**config.mk**
```make
export PLATFORM = ihp-sg13g2
export DESIGN_NAME = quad_switch_allocator
export DESIGN_NICKNAME = d
export VERILOG_FILES = /design/src/rtl/quad_switch_allocator.sv
export SDC_FILE = /design/constraint.sdc
export NUM_CORES = 1
export LEC_CHECK = 0
export BUFFER_PORTS_ARGS = -buffer_cell sg13g2_buf_2
export CAP_MARGIN = 20
export CORE_ASPECT_RATIO = 0.9
export CORE_MARGIN = 30
export CORE_UTILIZATION = 57
export DETAILED_ROUTE_END_ITERATION = 8
export GPL_TIMING_DRIVEN = 0
export PLACE_DENSITY = 0.77
export SYNTH_ARGS = -nofsm -noshare
export SYNTH_HDL_FRONTEND = slang
export SYNTH_SLANG_ARGS = --single-unit
```
**constraint.sdc**
```tcl
create_clock -name clk_i -period 6.25 [get_ports clk_i]
set_input_delay 0 -clock clk_i [delete_from_list [all_inputs] [get_ports clk_i]]
set_output_delay 0 -clock clk_i [all_outputs]
set_load 0.01 [all_outputs]
```
**src/rtl/quad_switch_allocator.sv**
```systemverilog
// quad_switch_allocator
//   Multicast switch allocator for the 5-port quadtree router
//   (children 0-3 on mask bits 0-3, parent/local on bit 4).
//   Every cycle it picks a conflict-free set of head flits using
//   round-robin priority and drives registered per-input grant/drop pulses
//   plus per-output crossbar valid/select fields.
//
//   Build option: define SA_AGING_EN to add per-input saturating age
//   counters. Inputs whose age reaches STARVE_LIMIT are searched first,
//   ahead of the round-robin rotation. Without the macro, plain round-robin
//   from the pointer is used and the port list is unchanged.
//
//   A granted or dropped input is ineligible for exactly one cycle (the
//   pulse cycle), giving the requester time to present its next flit.
module quad_switch_allocator #(
    parameter int NUM_PORT     = 5,
    parameter int SEL_WIDTH    = 3,
    parameter int STARVE_LIMIT = 15
) (
    input  logic                          clk_i,
    input  logic                          rst_i,
    input  logic [NUM_PORT-1:0]           req_valid_i,
    input  logic [NUM_PORT*NUM_PORT-1:0]  req_port_i,
    input  logic [NUM_PORT-1:0]           out_ready_i,
    output logic [NUM_PORT-1:0]           grant_o,
    output logic [NUM_PORT-1:0]           drop_o,
    output logic [NUM_PORT-1:0]           out_valid_o,
    output logic [NUM_PORT*SEL_WIDTH-1:0] out_sel_o
);

    localparam int PTR_W = $clog2(NUM_PORT);

    logic [NUM_PORT-1:0]           grant_q,     grant_d;
    logic [NUM_PORT-1:0]           drop_q,      drop_d;
    logic [NUM_PORT-1:0]           out_valid_q, out_valid_d;
    logic [NUM_PORT*SEL_WIDTH-1:0] out_sel_q,   out_sel_d;
    logic [PTR_W-1:0]              ptr_q,       ptr_d;

    logic [NUM_PORT-1:0] mask [NUM_PORT];
    logic [NUM_PORT-1:0] eligible;
    logic [NUM_PORT-1:0] starving;

    // Arbitration scratch variables
    logic [NUM_PORT-1:0] claimed;
    logic                rr_found;
    logic                pass_ok;
    int                  idx;

    // Unpack the per-input route masks
    always_comb begin
        for (int i = 0; i < NUM_PORT; i++) begin
            mask[i] = req_port_i[i*NUM_PORT +: NUM_PORT];
        end
    end

    // An input sitting in its grant/drop pulse cycle is not eligible
    always_comb begin
        eligible = req_valid_i & ~grant_q & ~drop_q;
    end

`ifdef SA_AGING_EN
    localparam int AGE_W = $clog2(STARVE_LIMIT + 1);

    logic [AGE_W-1:0] age_q [NUM_PORT];
    logic [AGE_W-1:0] age_d [NUM_PORT];

    // Inputs at the age ceiling jump ahead of the rotation
    always_comb begin
        for (int i = 0; i < NUM_PORT; i++) begin
            starving[i] = (age_q[i] == AGE_W'(STARVE_LIMIT));
        end
    end

    // Age grows while an eligible, routable input loses; it saturates at the limit
    always_comb begin
        for (int i = 0; i < NUM_PORT; i++) begin
            age_d[i] = age_q[i];
            if (!req_valid_i[i] || grant_d[i] || drop_d[i]) begin
                age_d[i] = '0;
            end else if (eligible[i] && (mask[i] != '0) &&
                         (age_q[i] != AGE_W'(STARVE_LIMIT))) begin
                age_d[i] = age_q[i] + AGE_W'(1);
            end
        end
    end

    // Age counter registers
    always_ff @(posedge clk_i or posedge rst_i) begin
        if (rst_i) begin
            for (int i = 0; i < NUM_PORT; i++) begin
                age_q[i] <= '0;
            end
        end else begin
            for (int i = 0; i < NUM_PORT; i++) begin
                age_q[i] <= age_d[i];
            end
        end
    end
`else
    logic [31:0] unused_starve_limit;

    assign unused_starve_limit = STARVE_LIMIT;

    // No aging: nobody ever jumps the rotation
    always_comb begin
        starving = '0;
    end
`endif

    // Allocation: slots 0..N-1 visit starving inputs in ascending order,
    // slots N..2N-1 visit the remaining inputs in rotation from ptr.
    // A multicast request is granted whole or not at all.
    always_comb begin
        grant_d     = '0;
        drop_d      = '0;
        out_sel_d   = '0;
        ptr_d       = ptr_q;
        claimed     = '0;
        rr_found    = 1'b0;
        pass_ok     = 1'b0;
        idx         = 0;

        for (int i = 0; i < NUM_PORT; i++) begin
            if (eligible[i] && (mask[i] == '0)) begin
                drop_d[i] = 1'b1;
            end
        end

        for (int s = 0; s < 2*NUM_PORT; s++) begin
            if (s < NUM_PORT) begin
                idx     = s;
                pass_ok = starving[idx];
            end else begin
                idx = int'(ptr_q) + s - NUM_PORT;
                if (idx >= NUM_PORT) begin
                    idx = idx - NUM_PORT;
                end
                pass_ok = ~starving[idx];
            end

            if (pass_ok && eligible[idx] && (mask[idx] != '0) &&
                ((mask[idx] & ~out_ready_i) == '0) &&
                ((mask[idx] & claimed) == '0)) begin
                grant_d[idx] = 1'b1;
                claimed      = claimed | mask[idx];
                for (int j = 0; j < NUM_PORT; j++) begin
                    if (mask[idx][j]) begin
                        out_sel_d[j*SEL_WIDTH +: SEL_WIDTH] = SEL_WIDTH'(idx);
                    end
                end
                // Only the first rotation-order winner moves the pointer
                if ((s >= NUM_PORT) && !rr_found) begin
                    rr_found = 1'b1;
                    ptr_d    = (idx == NUM_PORT - 1) ? '0 : PTR_W'(idx + 1);
                end
            end
        end

        out_valid_d = claimed;
    end

    // Output and pointer registers
    always_ff @(posedge clk_i or posedge rst_i) begin
        if (rst_i) begin
            grant_q     <= '0;
            drop_q      <= '0;
            out_valid_q <= '0;
            out_sel_q   <= '0;
            ptr_q       <= '0;
        end else begin
            grant_q     <= grant_d;
            drop_q      <= drop_d;
            out_valid_q <= out_valid_d;
            out_sel_q   <= out_sel_d;
            ptr_q       <= ptr_d;
        end
    end

    assign grant_o     = grant_q;
    assign drop_o      = drop_q;
    assign out_valid_o = out_valid_q;
    assign out_sel_o   = out_sel_q;

endmodule

```
# ---- Word-level counts from Yosys, hierarchy flattened
# Memory sizes are Yosys's and may differ from the RTL's.
# Index checks and enable logic that the tools add are counted.
dict set report totals {
  reg_bits 33
  rom_bits 40
  input_bits 37
  out_inout_bits 30
  elab_cells 253
  mem_count 5
}
dict set report classes {
  addsub 20
  n_lt_le_gt_ge 20
  eq_ne 5
  n_mux 118
  n_bitwise 32
  n_reduce_logical 48
}
# name words width rd rd_clocked_by_memory_dff write_ports line
set memory_table {}
lappend memory_table {{(no name shown)} 8 1 1 0 0 138} ;# pass_ok = ~starving[idx];
lappend memory_table {{(no name shown)} 8 1 1 0 0 138}
lappend memory_table {{(no name shown)} 8 1 1 0 0 138}
lappend memory_table {{(no name shown)} 8 1 1 0 0 138}
lappend memory_table {{(no name shown)} 8 1 1 0 0 138}
# cell n
set ops {}
lappend ops {{$eq 32x4->1 const B} 5}
lappend ops {{$ge 32x1->1 const B} 5}
lappend ops {{$ge 32x4->1 const B} 5}
lappend ops {{$lt 32x5->1 const B} 5}
lappend ops {{$mux 32} 5}
lappend ops {{$not 32->32} 5}
lappend ops {{$mux 3} 39}
lappend ops {{$mux 5} 20}
lappend ops {{$bmux 5 s3} 5}
lappend ops {{$mux 15} 5}
lappend ops {{$logic_not 5->1} 14}
lappend ops {{$and 5x5->5} 11}
lappend ops {{$or 5x5->5} 8}
lappend ops {{$mux 1} 34}
lappend ops {{$logic_and 1x1->1} 29}
lappend ops {{$reduce_bool 5->1} 5}
lappend ops {{$sub 5x4->6 const B} 3}
lappend ops {{$add 3x2->3 const B} 5}
lappend ops {{$bmux 1 s3} 5}
lappend ops {{$demux 1 s3} 5}
lappend ops {{$ge 5x4->1 const B} 3}
lappend ops {{$not 5->5} 3}
lappend ops {{$sub 4x3->5 const B} 3}
lappend ops {{$sub 6x4->7 const B} 2}
lappend ops {{other kinds (5)} 14}

# ---- Logic depth before layout (Yosys ltp)
# Gate-level depths: netlist of the first run.
dict set report depth {
  depth_word 28
  mapped_depth 20
}

# ---- Worst setup path after synthesis of the first run
# OpenSTA, ideal clock, no wires.
dict set report synth_timing {
  kind {register to register}
  startpoint {register ptr_q[0]}
  endpoint {register out_sel_q[4], in the netlist out_sel_o[4]}
  setup_time_ns 0.122
  arrival_ns 2.503
  required_ns 6.128
  path_slack_ns 3.625
  path_stages_with_launch 19
  period_less_slack_ns 2.625
  path_cell_list {dfrbpq_1 > buf_8 > buf_16 > mux2_1 > a221oi_1 > and4_1 > o21ai_1 > or4_1 > buf_4 > a221oi_1 > buf_8 > o21ai_1 > or4_1 > and3_1 > buf_4 > a221oi_1 > buf_8 > and2_1 > mux2_1}
}
dict set report synth_between {
  elab_chain_cells 28
}
# element line
set synth_lines {}
lappend synth_lines {{start, declared} 37} ;# logic [PTR_W-1:0] ptr_q, ptr_d;
lappend synth_lines {{start signal, assigned} 175} ;# ptr_q <= ptr_d;
lappend synth_lines {{$add 3x3->4} 134} ;# idx = int'(ptr_q) + s - NUM_PORT;
lappend synth_lines {{$sub 4x3->5} 134}
lappend synth_lines {{$sub 5x4->6 or $ge 5x4->1 (tied branches)} {136, 135}}
lappend synth_lines {{$mux 32} 135} ;# if (idx >= NUM_PORT) begin
lappend synth_lines {{$not 32->32 (not written as such) or $mem_v2 8x1 (tied branches)} --}
lappend synth_lines {{$bmux 5 s3 or $mux 1 (tied branches)} --}
lappend synth_lines {{$mux 5 (not written as such) or $mux 1 (tied branches)} --}
lappend synth_lines {{$mux 5 (not written as such) or $not 1->1 (tied branches)} --}
lappend synth_lines {{(+13 left out)} --}
lappend synth_lines {{$logic_not 5->1} 143} ;# ((mask[idx] & claimed) == '0)) begin
lappend synth_lines {{$logic_and 1x1->1} 142} ;# ((mask[idx] & ~out_ready_i) == '0) &&
lappend synth_lines {{$mux 5} 141} ;# if (pass_ok && eligible[idx] && (mask[idx] != '0) &&
lappend synth_lines {{$and 5x5->5} 143}
lappend synth_lines {{$logic_not 5->1} 143}
lappend synth_lines {{$logic_and 1x1->1} 142}
lappend synth_lines {{$mux 15 (*)} 141}
lappend synth_lines {{net out_sel_d[4]} 36} ;# logic [NUM_PORT*SEL_WIDTH-1:0] out_sel_q, out_sel_d;
lappend synth_lines {{end signal, assigned} 174} ;# out_sel_q <= out_sel_d;
lappend synth_lines {{end, declared} 36}
# Mark *: on every way through the listed nets, which the timed path passes. The rest lies on a longest branch. The select of a mux whose other input is x is not followed.

# ---- Final worst setup path of the first run
dict set report layout_timing {
  startpoint {register ptr_q[2]}
  endpoint {register out_sel_q[4], in the netlist out_sel_o[4]}
}
# The elaborated chain is that of the path after synthesis.

==> flow_summary.json, run 1 <==
{
  "status": "finished clean",
  "period_minus_slack_ps": 4230,
  "power_density_nw_per_um2": 230,
  "synth-seq-area-share": 0.173,
  "drt_iter0_markers": 841,
  "tapCellCount": 0,
  "timing.reg2reg.worst_path_depth": 22,
  "maxSlewHeadroom": 0.724,
  "p_seq_frac": 0.165,
  "timing.critical_path.to_type": "flop",
  "finalNetCount": 946,
  "grt_usage": 0.123,
  "final-setup-viol-count": 0,
  "vdd_drop_max_uv": 3090,
  "worstPathArrival_ps": 4330,
  "synthesis.area_per_instance_sq_um": 11.8,
  "finalWeightedCongestion": 0.646,
  "timing.setup.critical_path_class": "flop to flop",
  "grt_antenna_before_repair": 0,
  "global_route.overflow_total": 0,
  "residual_antenna_violating_net_count_after_detailed_routing": 0,
  "detail_route.vias_per_cell": 7.94,
  "timing.final.crit_share": 0.676,
  "cts_hold_buf": 1,
  "syn_nets": 830,
  "power.share.switching": 0.526,
  "syn_area_sq_um": 9340,
  "regToRegStartpoint": "ptr_q[2]",
  "timing.final.max_slew_violations": 0,
  "place_worst_setup_slack_ps": 2150,
  "placeableCoreArea_sq_um": 16300,
  "start_util": 0.574,
  "post_cts_resized": 0,
  "synth.yosys.warnings": 1,
  "timing.final.ws_setup_ps": 2020,
  "hold_path_class": "primary input to flop",
  "timing.final.hold_violations": 0,
  "routedWlPerCell_um": 36.7,
  "io_pins": 67,
  "synthCells": 793,
  "clkPwrFrac": 0.045,
  "timing.critical_path.required_ps": 6350,
  "cts.sinks": 33,
  "port_buffers": 50,
  "die_w_um": 195,
  "power_leakage_nw": 410,
  "grt_pass1_wl_um": 49600,
  "die-area_sq_um": 35400,
  "yosys.cell_types.count": 38,
  "ys.flop_type": "sg13g2_dfrbpq_1",
  "tightest_slew_ps": 693,
  "grt_max_degree": 9,
  "grt_setup_unrepaired": "no",
  "drv_fanout": 0,
  "synthToLayoutAreaGrowth_pct": 11.0,
  "combPwrFrac": 0.791,
  "insertedDiodeCount": 0,
  "dpl.hpwl_um": 27900,
  "drc": 0,
  "crit_end": "out_sel_o[4]",
  "std_cell_rows": 32,
  "routed_wirelength_um": 33600,
  "via_count": 7260,
  "cp-startpoint": "ptr_q[2]",
  "final_layout_size_suffix_gt1_frac": 0.129,
  "clk_transition_reported_paths_ps": 40,
  "ctsRootBufferMaster": "sg13g2_buf_4",
  "grt_pass1_vias": 6658,
  "cts_inserted_buffers": 9,
  "cts_max_path_buffers": 2,
  "finalSetupTns_ps": 0,
  "path_max_fanout": 8,
  "start_kind": "flop",
  "rr_endpoint": "out_sel_o[4]",
  "clk_latency_ps": 220,
  "cts_setup_buffers": 0,
  "maxCapViolations": 0,
  "setup.reg_to_reg.worst_slack_ps": 2020,
  "detailedRoute.firstPassIterationCount": 5,
  "intPower_mw": 1.13,
  "max_freq_ghz": 0.237,
  "finClkSkew_ps": 4.80,
  "tritoncts": "built",
  "chipHeight_um": 181,
  "htree_levels": 3,
  "synth.ff_latch_count": 33,
  "total_switching_power_mw": 1.25,
  "post-layout-total-power_mw": 2.39
}
[per-stage QoR]
stage / utilization / area (sq um) / std cells / hold slack, ps
floorplan: - / 9340 / 793 / 58.3
global placement: 0.602 / 9790 / 843 / 215
detailed placement: 0.626 / 10200 / 897 / 215
CTS: 0.638 / 10400 / 914 / 18.3
global route: 0.638 / 10400 / 914 / 18.2
finish: 0.638 / 10400 / 914 / 41.3
[Yosys cell counts (2+ instances only)]
master / number / area [sq um]
sg13g2_nand2_1: 73 / 530
sg13g2_o21ai_1: 68 / 617
sg13g2_a22oi_1: 65 / 705
sg13g2_buf_1: 54 / 392
sg13g2_nor2_1: 52 / 377
sg13g2_mux2_1: 42 / 762
sg13g2_a21oi_1: 38 / 345
sg13g2_nand3_1: 38 / 345
sg13g2_and2_1: 37 / 336
sg13g2_dfrbpq_1: 33 / 1620
sg13g2_a221oi_1: 29 / 421
sg13g2_inv_1: 28 / 152
sg13g2_buf_2: 27 / 245
sg13g2_nor2b_1: 27 / 245
sg13g2_nand2b_1: 24 / 218
sg13g2_a21o_1: 19 / 241
sg13g2_nand4_1: 19 / 207
sg13g2_or2_1: 17 / 154
sg13g2_nor3_1: 16 / 145
sg13g2_or4_1: 12 / 174
sg13g2_nand3b_1: 10 / 127
sg13g2_nor4_1: 8 / 87.1
sg13g2_and3_1: 7 / 88.9
sg13g2_and4_1: 7 / 102
sg13g2_buf_4: 7 / 102
sg13g2_buf_8: 7 / 165
sg13g2_nand2_2: 6 / 65.3
sg13g2_nor2_2: 6 / 65.3
sg13g2_or3_1: 6 / 76.2
sg13g2_mux4_1: 2 / 76.2
sg13g2_xnor2_1: 2 / 29.0
[registers in the layout, indices dropped and copies added (netlist names)]
name,flops
out_valid_o,5
ptr_q,3
grant_o,5
drop_o,5
out_sel_o,15
[critical path, stage by stage (launching register included)]
cell and delay (ps):
sg13g2_dfrbpq_1 190, sg13g2_buf_8 80, sg13g2_buf_1 200, sg13g2_buf_8 140
sg13g2_buf_1 190, sg13g2_buf_2 150, sg13g2_buf_1 210, sg13g2_nand3_1 120
sg13g2_a221oi_1 370, sg13g2_nor2_2 180, sg13g2_a221oi_1 200, sg13g2_a221oi_1 180
sg13g2_buf_8 130, sg13g2_buf_1 170, sg13g2_nor2_2 260, sg13g2_a221oi_1 170
sg13g2_and3_1 130, sg13g2_buf_4 100, sg13g2_a221oi_1 240, sg13g2_buf_8 140
sg13g2_buf_1 190, sg13g2_and2_1 180, sg13g2_mux2_1 180
[power by group through the flow]
stage,Combinational (mW),Sequential [mW],Clock (mW)
after floorplan,1.22,0.403,0
after global placement,1.68,0.395,0
after detailed placement,1.79,0.396,0
after CTS,1.80,0.393,0.109
after global routing,1.99,0.395,0.119
final,1.89,0.393,0.107
[per-layer routing]
layer / global-route usage / vias to the layer above / routed length [um]
Metal1: - / 3104 / -
Metal2: 0.280 / 3232 / 12400
Metal3: 0.198 / 839 / 14800
Metal4: 0.0198 / 85 / 5580
Metal5: 0.00389 / - / 781
[placed cells by master (no fill, tap or decap), types with 2 or more instances in the layout]
cell             instances
sg13g2_a221oi_1         29
sg13g2_dfrbpq_1         33
sg13g2_nor3_1           16
sg13g2_a21oi_1          38
sg13g2_o21ai_1          68
sg13g2_inv_1            35
sg13g2_buf_2            77
sg13g2_mux4_1            2
sg13g2_a22oi_1          65
sg13g2_nor2b_1          27
sg13g2_or4_1            12
sg13g2_or2_1            17
sg13g2_nand3b_1         10
sg13g2_and3_1            7
sg13g2_nand2_2           6
sg13g2_nor2_1           52
sg13g2_buf_4            16
sg13g2_nand4_1          19
sg13g2_buf_8             7
sg13g2_nand2_1          73
sg13g2_nand2b_1         24
sg13g2_a21o_1           19
sg13g2_nor2_2            6
sg13g2_and4_1            7
sg13g2_nand3_1          38
sg13g2_buf_1           108
sg13g2_or3_1             6
sg13g2_and2_1           37
sg13g2_mux2_1           42
sg13g2_nor4_1            8
sg13g2_xnor2_1           2
[worst min-delay path by stage]
| stage | from | to | slack [ps] | depth (start not counted) |
|---|---|---|---|---|
| after detailed placement | req_port_i[0] | drop_o[0] | 220 | 2 |
| after global routing | req_port_i[19] | drop_o[3] | 20 | 3 |
| after floorplan | req_port_i[0] | drop_o[0] | 60 | 1 |
| final | req_port_i[19] | drop_o[3] | 40 | 3 |
| after CTS | req_port_i[19] | drop_o[3] | 20 | 3 |
| after global placement | req_port_i[0] | drop_o[0] | 210 | 2 |
[layout make-up]
cell class / count / area, sq um
Multi-Input combinational cell: 635 / 6610
Fill cell: 945 / 5890
Inverter: 29 / 160
Clock buffer: 9 / 131
Timing Repair Buffer: 105 / 862
Clock inverter: 7 / 38.1
Sequential cell: 33 / 1620
Buffer: 96 / 949
[kinds of logic after synthesis]
group	Yosys count	share of synthesized area
flops	33	0.173
compound gates	220	0.251
simple gates	368	0.363
xor+xnor	3	0.00467
mux	44	0.0898
buf+inv	125	0.119
(Power assumes the default switching activity.)
==> run 2, diff against run 1 <==
--- a/config.mk
+++ b/config.mk
@@ -9,10 +9,10 @@
 export CAP_MARGIN = 20
 export CORE_ASPECT_RATIO = 0.9
 export CORE_MARGIN = 30
-export CORE_UTILIZATION = 57
+export CORE_UTILIZATION = 56
 export DETAILED_ROUTE_END_ITERATION = 8
 export GPL_TIMING_DRIVEN = 0
-export PLACE_DENSITY = 0.77
+export PLACE_DENSITY = 0.79
 export SYNTH_ARGS = -nofsm -noshare
 export SYNTH_HDL_FRONTEND = slang
 export SYNTH_SLANG_ARGS = --single-unit
==> constraint.sdc (replaced) <==
create_clock -name clk_i -period 3.75 [get_ports clk_i]
set_input_delay 0 -clock clk_i [delete_from_list [all_inputs] [get_ports clk_i]]
set_output_delay 0 -clock clk_i [all_outputs]
set_load 0.01 [all_outputs]
==> run 2 against run 1 <==
  * Sequential share of layout area shrank 0.25 points
  * Combinational power increased by 70%
  * Global-route usage is 0.29 points lower
  * Flip-flop and latch count is the same
  * First-iteration DRC count down 2.0%
  * Sequential power is 66% higher
  * Hold slack got worse by 16 ps
  * Clock power grew 71%
  * Critical endpoint unchanged
  * Clock skew rose by 2.2 ps
  * Critical path depth increased by 3
==> flow_summary.json, run 2 (same netlist as run 1, synthesis figures left out) <==
{
  "status": "finished clean",
  "grt_max_degree": 9,
  "power_leakage_nw": 420,
  "grt_antenna_before_repair": 0,
  "routedWlPerCell_um": 36.3,
  "timing.final.crit_share": 0.973,
  "detailedRoute.firstPassIterationCount": 5,
  "routed_wirelength_um": 33600,
  "clk_transition_reported_paths_ps": 50,
  "cts_inserted_buffers": 9,
  "post-layout-total-power_mw": 4.06,
  "chipHeight_um": 182,
  "placeableCoreArea_sq_um": 16400,
  "via_count": 7287,
  "finClkSkew_ps": 6.98,
  "detail_route.vias_per_cell": 7.86,
  "timing.final.hold_violations": 0,
  "io_pins": 67,
  "cpLargestDelayFamily": "buffers and inverters",
  "timing.setup.critical_path_class": "flop to flop",
  "drc": 0,
  "flip_flop_count_of_the_largest_register_all_copies_and_words_added": 15,
  "maxCapViolations": 0,
  "dpl.hpwl_um": 27500,
  "design_area_final_sq_um": 10500,
  "critical_path.most_common_cell": "sg13g2_buf_2",
  "ctsRootBufferMaster": "sg13g2_buf_4",
  "final_layout_size_suffix_gt1_frac": 0.162,
  "grt_pass1_vias": 6655,
  "timing.final.max_slew_violations": 0,
  "power_density_nw_per_um2": 385,
  "period_minus_slack_ps": 3650,
  "die-area_sq_um": 35800,
  "timing.critical_path.slowest_cell_delay_ps": 190,
  "worst_hold_stages": 3,
  "global_route.overflow_total": 0,
  "final-setup-viol-count": 0,
  "max_freq_ghz": 0.274,
  "insertedDiodeCount": 0,
  "die_w_um": 196,
  "finalWeightedCongestion": 0.654,
  "timing.reg2reg.worst_path_depth": 25,
  "dr_wl_metal4_um": 5280,
  "worst-path-stages": 25,
  "start_util": 0.568,
  "maxSlewHeadroom": 0.722,
  "path_max_fanout": 8,
  "timing.critical_path.required_ps": 3850,
  "grt_pass1_wl_um": 48800,
  "synthToLayoutAreaGrowth_pct": 12.9,
  "std_cell_rows": 32,
  "final_common_cell": "sg13g2_buf_2",
  "drv_fanout": 0,
  "final_cell_mix": "101 x sg13g2_buf_2, 96 x sg13g2_buf_1, 72 x sg13g2_nand2_1, 68 x sg13g2_o21ai_1, 65 x sg13g2_a22oi_1",
  "residual_antenna_violating_net_count_after_detailed_routing": 0,
  "port_buffers": 50,
  "critical_path_buf_inv_count": 13,
  "tritoncts": "built",
  "worstPathArrival_ps": 3750,
  "cts.sinks": 33,
  "vdd_drop_max_uv": 7890,
  "critical-path-slowest-cell": "sg13g2_dfrbpq_1",
  "htree_levels": 3,
  "dpl-instance-area_sq_um": 10200,
  "cts_max_path_buffers": 2,
  "grt_usage": 0.120,
  "finalNetCount": 959,
  "hold_path_class": "primary input to flop",
  "drt_iter0_markers": 824,
  "start_kind": "flop",
  "tightest_slew_ps": 698,
  "timing.critical_path.to_type": "flop",
  "metal3RoutedLength_um": 14700,
  "clk_latency_ps": 230,
  "metal2_length_um": 12700,
  "tapCellCount": 0
}
[run 2: cell type report]
class	count	area (sq um)
sequential	33	1620
multi-input combinational	635	6640
clock inverter	7	38.1
buffer	96	949
timing repair buffer	118	1010
inverter	29	160
fill	927	5890
clock buffer	9	131
[run 2: worst reg2reg max path: cells and delay by family, from the launching register on]
family | cells | stage delay, ps
AND/OR/NAND/NOR | 2 | 250
buffers and inverters | 13 | 1710
flip-flops | 1 | 190
multiplexers | 2 | 360
AO/OA/AOI/OAI | 8 | 1030
[run 2: where the power goes]
group	internal (mW)	switching, mW	total [mW]
clock network	0.0934	0.0889	0.183
logic	1.21	2.01	3.22
registers	0.632	0.0223	0.654
total	1.94	2.12	4.06
[run 2: path summary, 6_finish.rpt]
path	to	startpoint	slack, ps
worst max-delay path	out_sel_o[4]	ptr_q[0]	100
worst min register to register	drop_o[1]	drop_o[1]	400
worst min-delay path	drop_o[0]	req_port_i[4]	30
max in group asynchronous	out_sel_o[10]	rst_i	3240
min in group asynchronous	drop_o[3]	rst_i	200
worst max register to register	out_sel_o[4]	ptr_q[0]	100
[run 2: layer usage]
metal,part of all wire,track usage,up-vias
Metal1,-,-,3132
Metal2,0.38,0.271,3226
Metal3,0.44,0.191,842
Metal4,0.16,0.0218,87
Metal5,0.027,0.00648,-
[run 2: timing repair]
item / in CTS / in global routing
pin swaps: 4 / 3
hold buffers: 1 / 0
endpoints found under the hold margin: 1 / 0
setup buffers: 7 / 6
gates resized for setup: 10 / 21
endpoints found under the setup margin: 18 / 22
[run 2: metrics by stage]
step	setup WS [ps]	hold WS [ps]	std cells	util	TNS [ps]
floorplan	1120	58.3	793	-	0
finish	100	25.3	927	0.641	0
global route	-2.00	1.26	927	0.641	-2.00
detailed placement	-311	213	897	0.620	-2140
global placement	547	206	843	0.596	0
CTS	1.62	7.14	921	0.636	0
==> run 3, diff against run 2 <==
--- a/config.mk
+++ b/config.mk
@@ -7,9 +7,9 @@
 export LEC_CHECK = 0
 export BUFFER_PORTS_ARGS = -buffer_cell sg13g2_buf_2
 export CAP_MARGIN = 20
-export CORE_ASPECT_RATIO = 0.9
 export CORE_MARGIN = 30
 export CORE_UTILIZATION = 56
+export CTS_CLUSTER_DIAMETER = 50
 export DETAILED_ROUTE_END_ITERATION = 8
 export GPL_TIMING_DRIVEN = 0
 export PLACE_DENSITY = 0.79
==> run 3 against run 2 <==
  * Maximum frequency decreased by 0.82%
  * Largest cell class unchanged
  * Register-to-register slack lost 30 ps
  * Critical path depth shrank 4
  * Die area about the same
  * Sequential share of layout area about the same
  * Flip-flop and latch count did not move
  * Sequential power barely moved
  * Critical path type unchanged
==> flow_summary.json, run 3 (same netlist as run 1, synthesis figures left out) <==
{
  "drc": 0,
  "final_cell_mix": "106 x sg13g2_buf_2, 94 x sg13g2_buf_1, 72 x sg13g2_nand2_1, 68 x sg13g2_o21ai_1, 65 x sg13g2_a22oi_1",
  "via_count": 7368,
  "gr-usage-metal4": 0.0253,
  "die-area_sq_um": 35800,
  "grt_max_degree": 9,
  "total_switching_power_mw": 2.12,
  "clk_latency_ps": 220,
  "source_of_the_worst_hold_timing_path": "req_port_i[4]",
  "globalRoute.busiestLayer": "Metal2",
  "worstPathArrival_ps": 3780,
  "flip_flop_count_of_the_largest_register_all_copies_and_words_added": 15,
  "power.share.switching": 0.522,
  "grt_setup_unrepaired": "no",
  "final_common_cell": "sg13g2_buf_2",
  "hold_path_class": "primary input to flop",
  "power_density_nw_per_um2": 386,
  "htree_levels": 3,
  "port_buffers": 50,
  "layout.area.seq_sq_um": 1620,
  "detail_route.vias_per_cell": 7.93,
  "vdd_drop_max_uv": 8920,
  "clkPwrFrac": 0.044,
  "power_leakage_nw": 425,
  "multi_input_comb_area_sq_um": 6630,
  "grt_pass1_vias": 6768,
  "cts.sinks": 33,
  "tightest_slew_ps": 717,
  "intPower_mw": 1.95,
  "ctsRootBufferMaster": "sg13g2_buf_4",
  "period_minus_slack_ps": 3680,
  "final-setup-viol-count": 0,
  "synthToLayoutAreaGrowth_pct": 13.0,
  "place_worst_setup_slack_ps": -263,
  "chipHeight_um": 189,
  "cts_max_path_buffers": 2,
  "regToRegStartpoint": "ptr_q[1]",
  "grt_antenna_before_repair": 0,
  "timing.final.hold_violations": 0,
  "grt_usage": 0.121,
  "global_route.overflow_total": 0,
  "tritoncts": "built",
  "timing.critical_path.required_ps": 3850,
  "std_cell_rows": 34,
  "final.fill_count": 935,
  "drt_iter0_markers": 855,
  "whs_ps": 33.3,
  "combPwrFrac": 0.795,
  "timing.final.ws_setup_ps": 70.0,
  "timing.critical_path.to_type": "flop",
  "start_kind": "flop",
  "path_max_fanout": 8,
  "cp-startpoint": "ptr_q[1]",
  "placeableCoreArea_sq_um": 16500,
  "insertedDiodeCount": 0,
  "placedCellCount": 897,
  "finalNetCount": 961,
  "detailedRoute.firstPassIterationCount": 5,
  "final_layout_size_suffix_gt1_frac": 0.164,
  "tapCellCount": 0,
  "dpl.hpwl_um": 27400,
  "grt_pass1_wl_um": 49400,
  "io_pins": 67,
  "drv_fanout": 0,
  "die_w_um": 189,
  "globalRoutemetal2Util": 0.272,
  "residual_antenna_violating_net_count_after_detailed_routing": 0,
  "maxCapViolations": 0,
  "max_freq_ghz": 0.272,
  "finalWeightedCongestion": 0.666,
  "timing.final.max_slew_violations": 0,
  "clk_transition_reported_paths_ps": 40,
  "maxSlewHeadroom": 0.714,
  "p_seq_frac": 0.161,
  "routedWlPerCell_um": 35.9,
  "timing.final.crit_share": 0.981,
  "cts_inserted_buffers": 9,
  "grt_util_metal3": 0.193,
  "status": "finished clean",
  "finClkSkew_ps": 7.25,
  "routed_wirelength_um": 33400,
  "finalNonFillerCells": 929,
  "timing.setup.critical_path_class": "flop to flop",
  "start_util": 0.565
}
## run 3: changes by cell type in the layout (fill, tap and decap cells not counted), sizes merged
cell | previous run | this run
buf | 222 | 224
## run 3: layout make-up
type,count,share of cell area
timing repair buffer,120,0.0965
clock inverter,7,0.00361
multi-input combinational,635,0.629
buffer,96,0.0905
inverter,29,0.0151
sequential,33,0.153
clock buffer,9,0.0124
## run 3: worst max-delay path, stage by stage (launching register included)
cell	delay, ps
sg13g2_dfrbpq_1	230
sg13g2_buf_2	130
sg13g2_buf_2	130
sg13g2_inv_1	120
sg13g2_buf_2	130
sg13g2_buf_1	210
sg13g2_buf_1	200
sg13g2_buf_2	210
sg13g2_buf_1	180
sg13g2_buf_1	250
sg13g2_a22oi_1	230
sg13g2_nand4_1	100
sg13g2_mux2_1	120
sg13g2_nand4_1	130
sg13g2_a221oi_1	160
sg13g2_o21ai_1	150
sg13g2_a21o_1	140
sg13g2_a221oi_1	160
sg13g2_buf_8	140
sg13g2_buf_2	130
sg13g2_and2_1	140
sg13g2_mux2_1	170
## run 3: what timing repair did
| item | 4_1_cts | 5_1_grt |
|---|---|---|
| endpoints found under the setup margin | 20 | 27 |
| hold buffers | 1 | 0 |
| pin swaps | 2 | 6 |
| setup buffers | 1 | 14 |
| endpoints found under the hold margin | 1 | 0 |
| gates resized for setup | 6 | 25 |
## run 3: worst paths after layout
| kind | slack (ps) | depth (start not counted) | to |
|---|---|---|---|
| worst max register to register | 70 | 21 | out_sel_o[4] |
| worst max-delay path | 70 | 21 | out_sel_o[4] |
| min in group asynchronous | 150 | 3 | drop_o[4] |
| max in group asynchronous | 3080 | 5 | out_sel_o[13] |
| worst min register to register | 390 | 3 | drop_o[1] |
| worst min-delay path | 30 | 3 | drop_o[0] |
## run 3: stage by stage
step                      cell area (sq um)  setup TNS [ps]  utilization  power (mW)
final                                 10500               0        0.638        4.07
after global routing                  10500               0        0.638        4.26
after CTS                             10400               0        0.628        3.85
after detailed placement              10200           -1980        0.616        3.65
after global placement                 9790               0        0.592        3.48
after floorplan                        9340               0            -        2.71
## run 3: metal layers
layer / share of wire / vias up / routed length [um]
Metal1: - / 3129 / -
Metal2: 0.37 / 3274 / 12200
Metal3: 0.43 / 859 / 14400
Metal4: 0.18 / 106 / 5870
Metal5: 0.027 / - / 895
## run 3: power by group through the flow
stage	Combinational (mW)	Clock [mW]	Sequential, mW
2_1_floorplan	2.04	0	0.671
3_3_place_gp	2.82	0	0.659
3_5_place_dp	2.99	0	0.661
4_1_cts	3.01	0.185	0.655
5_1_grt	3.40	0.200	0.660
6_report	3.24	0.181	0.655
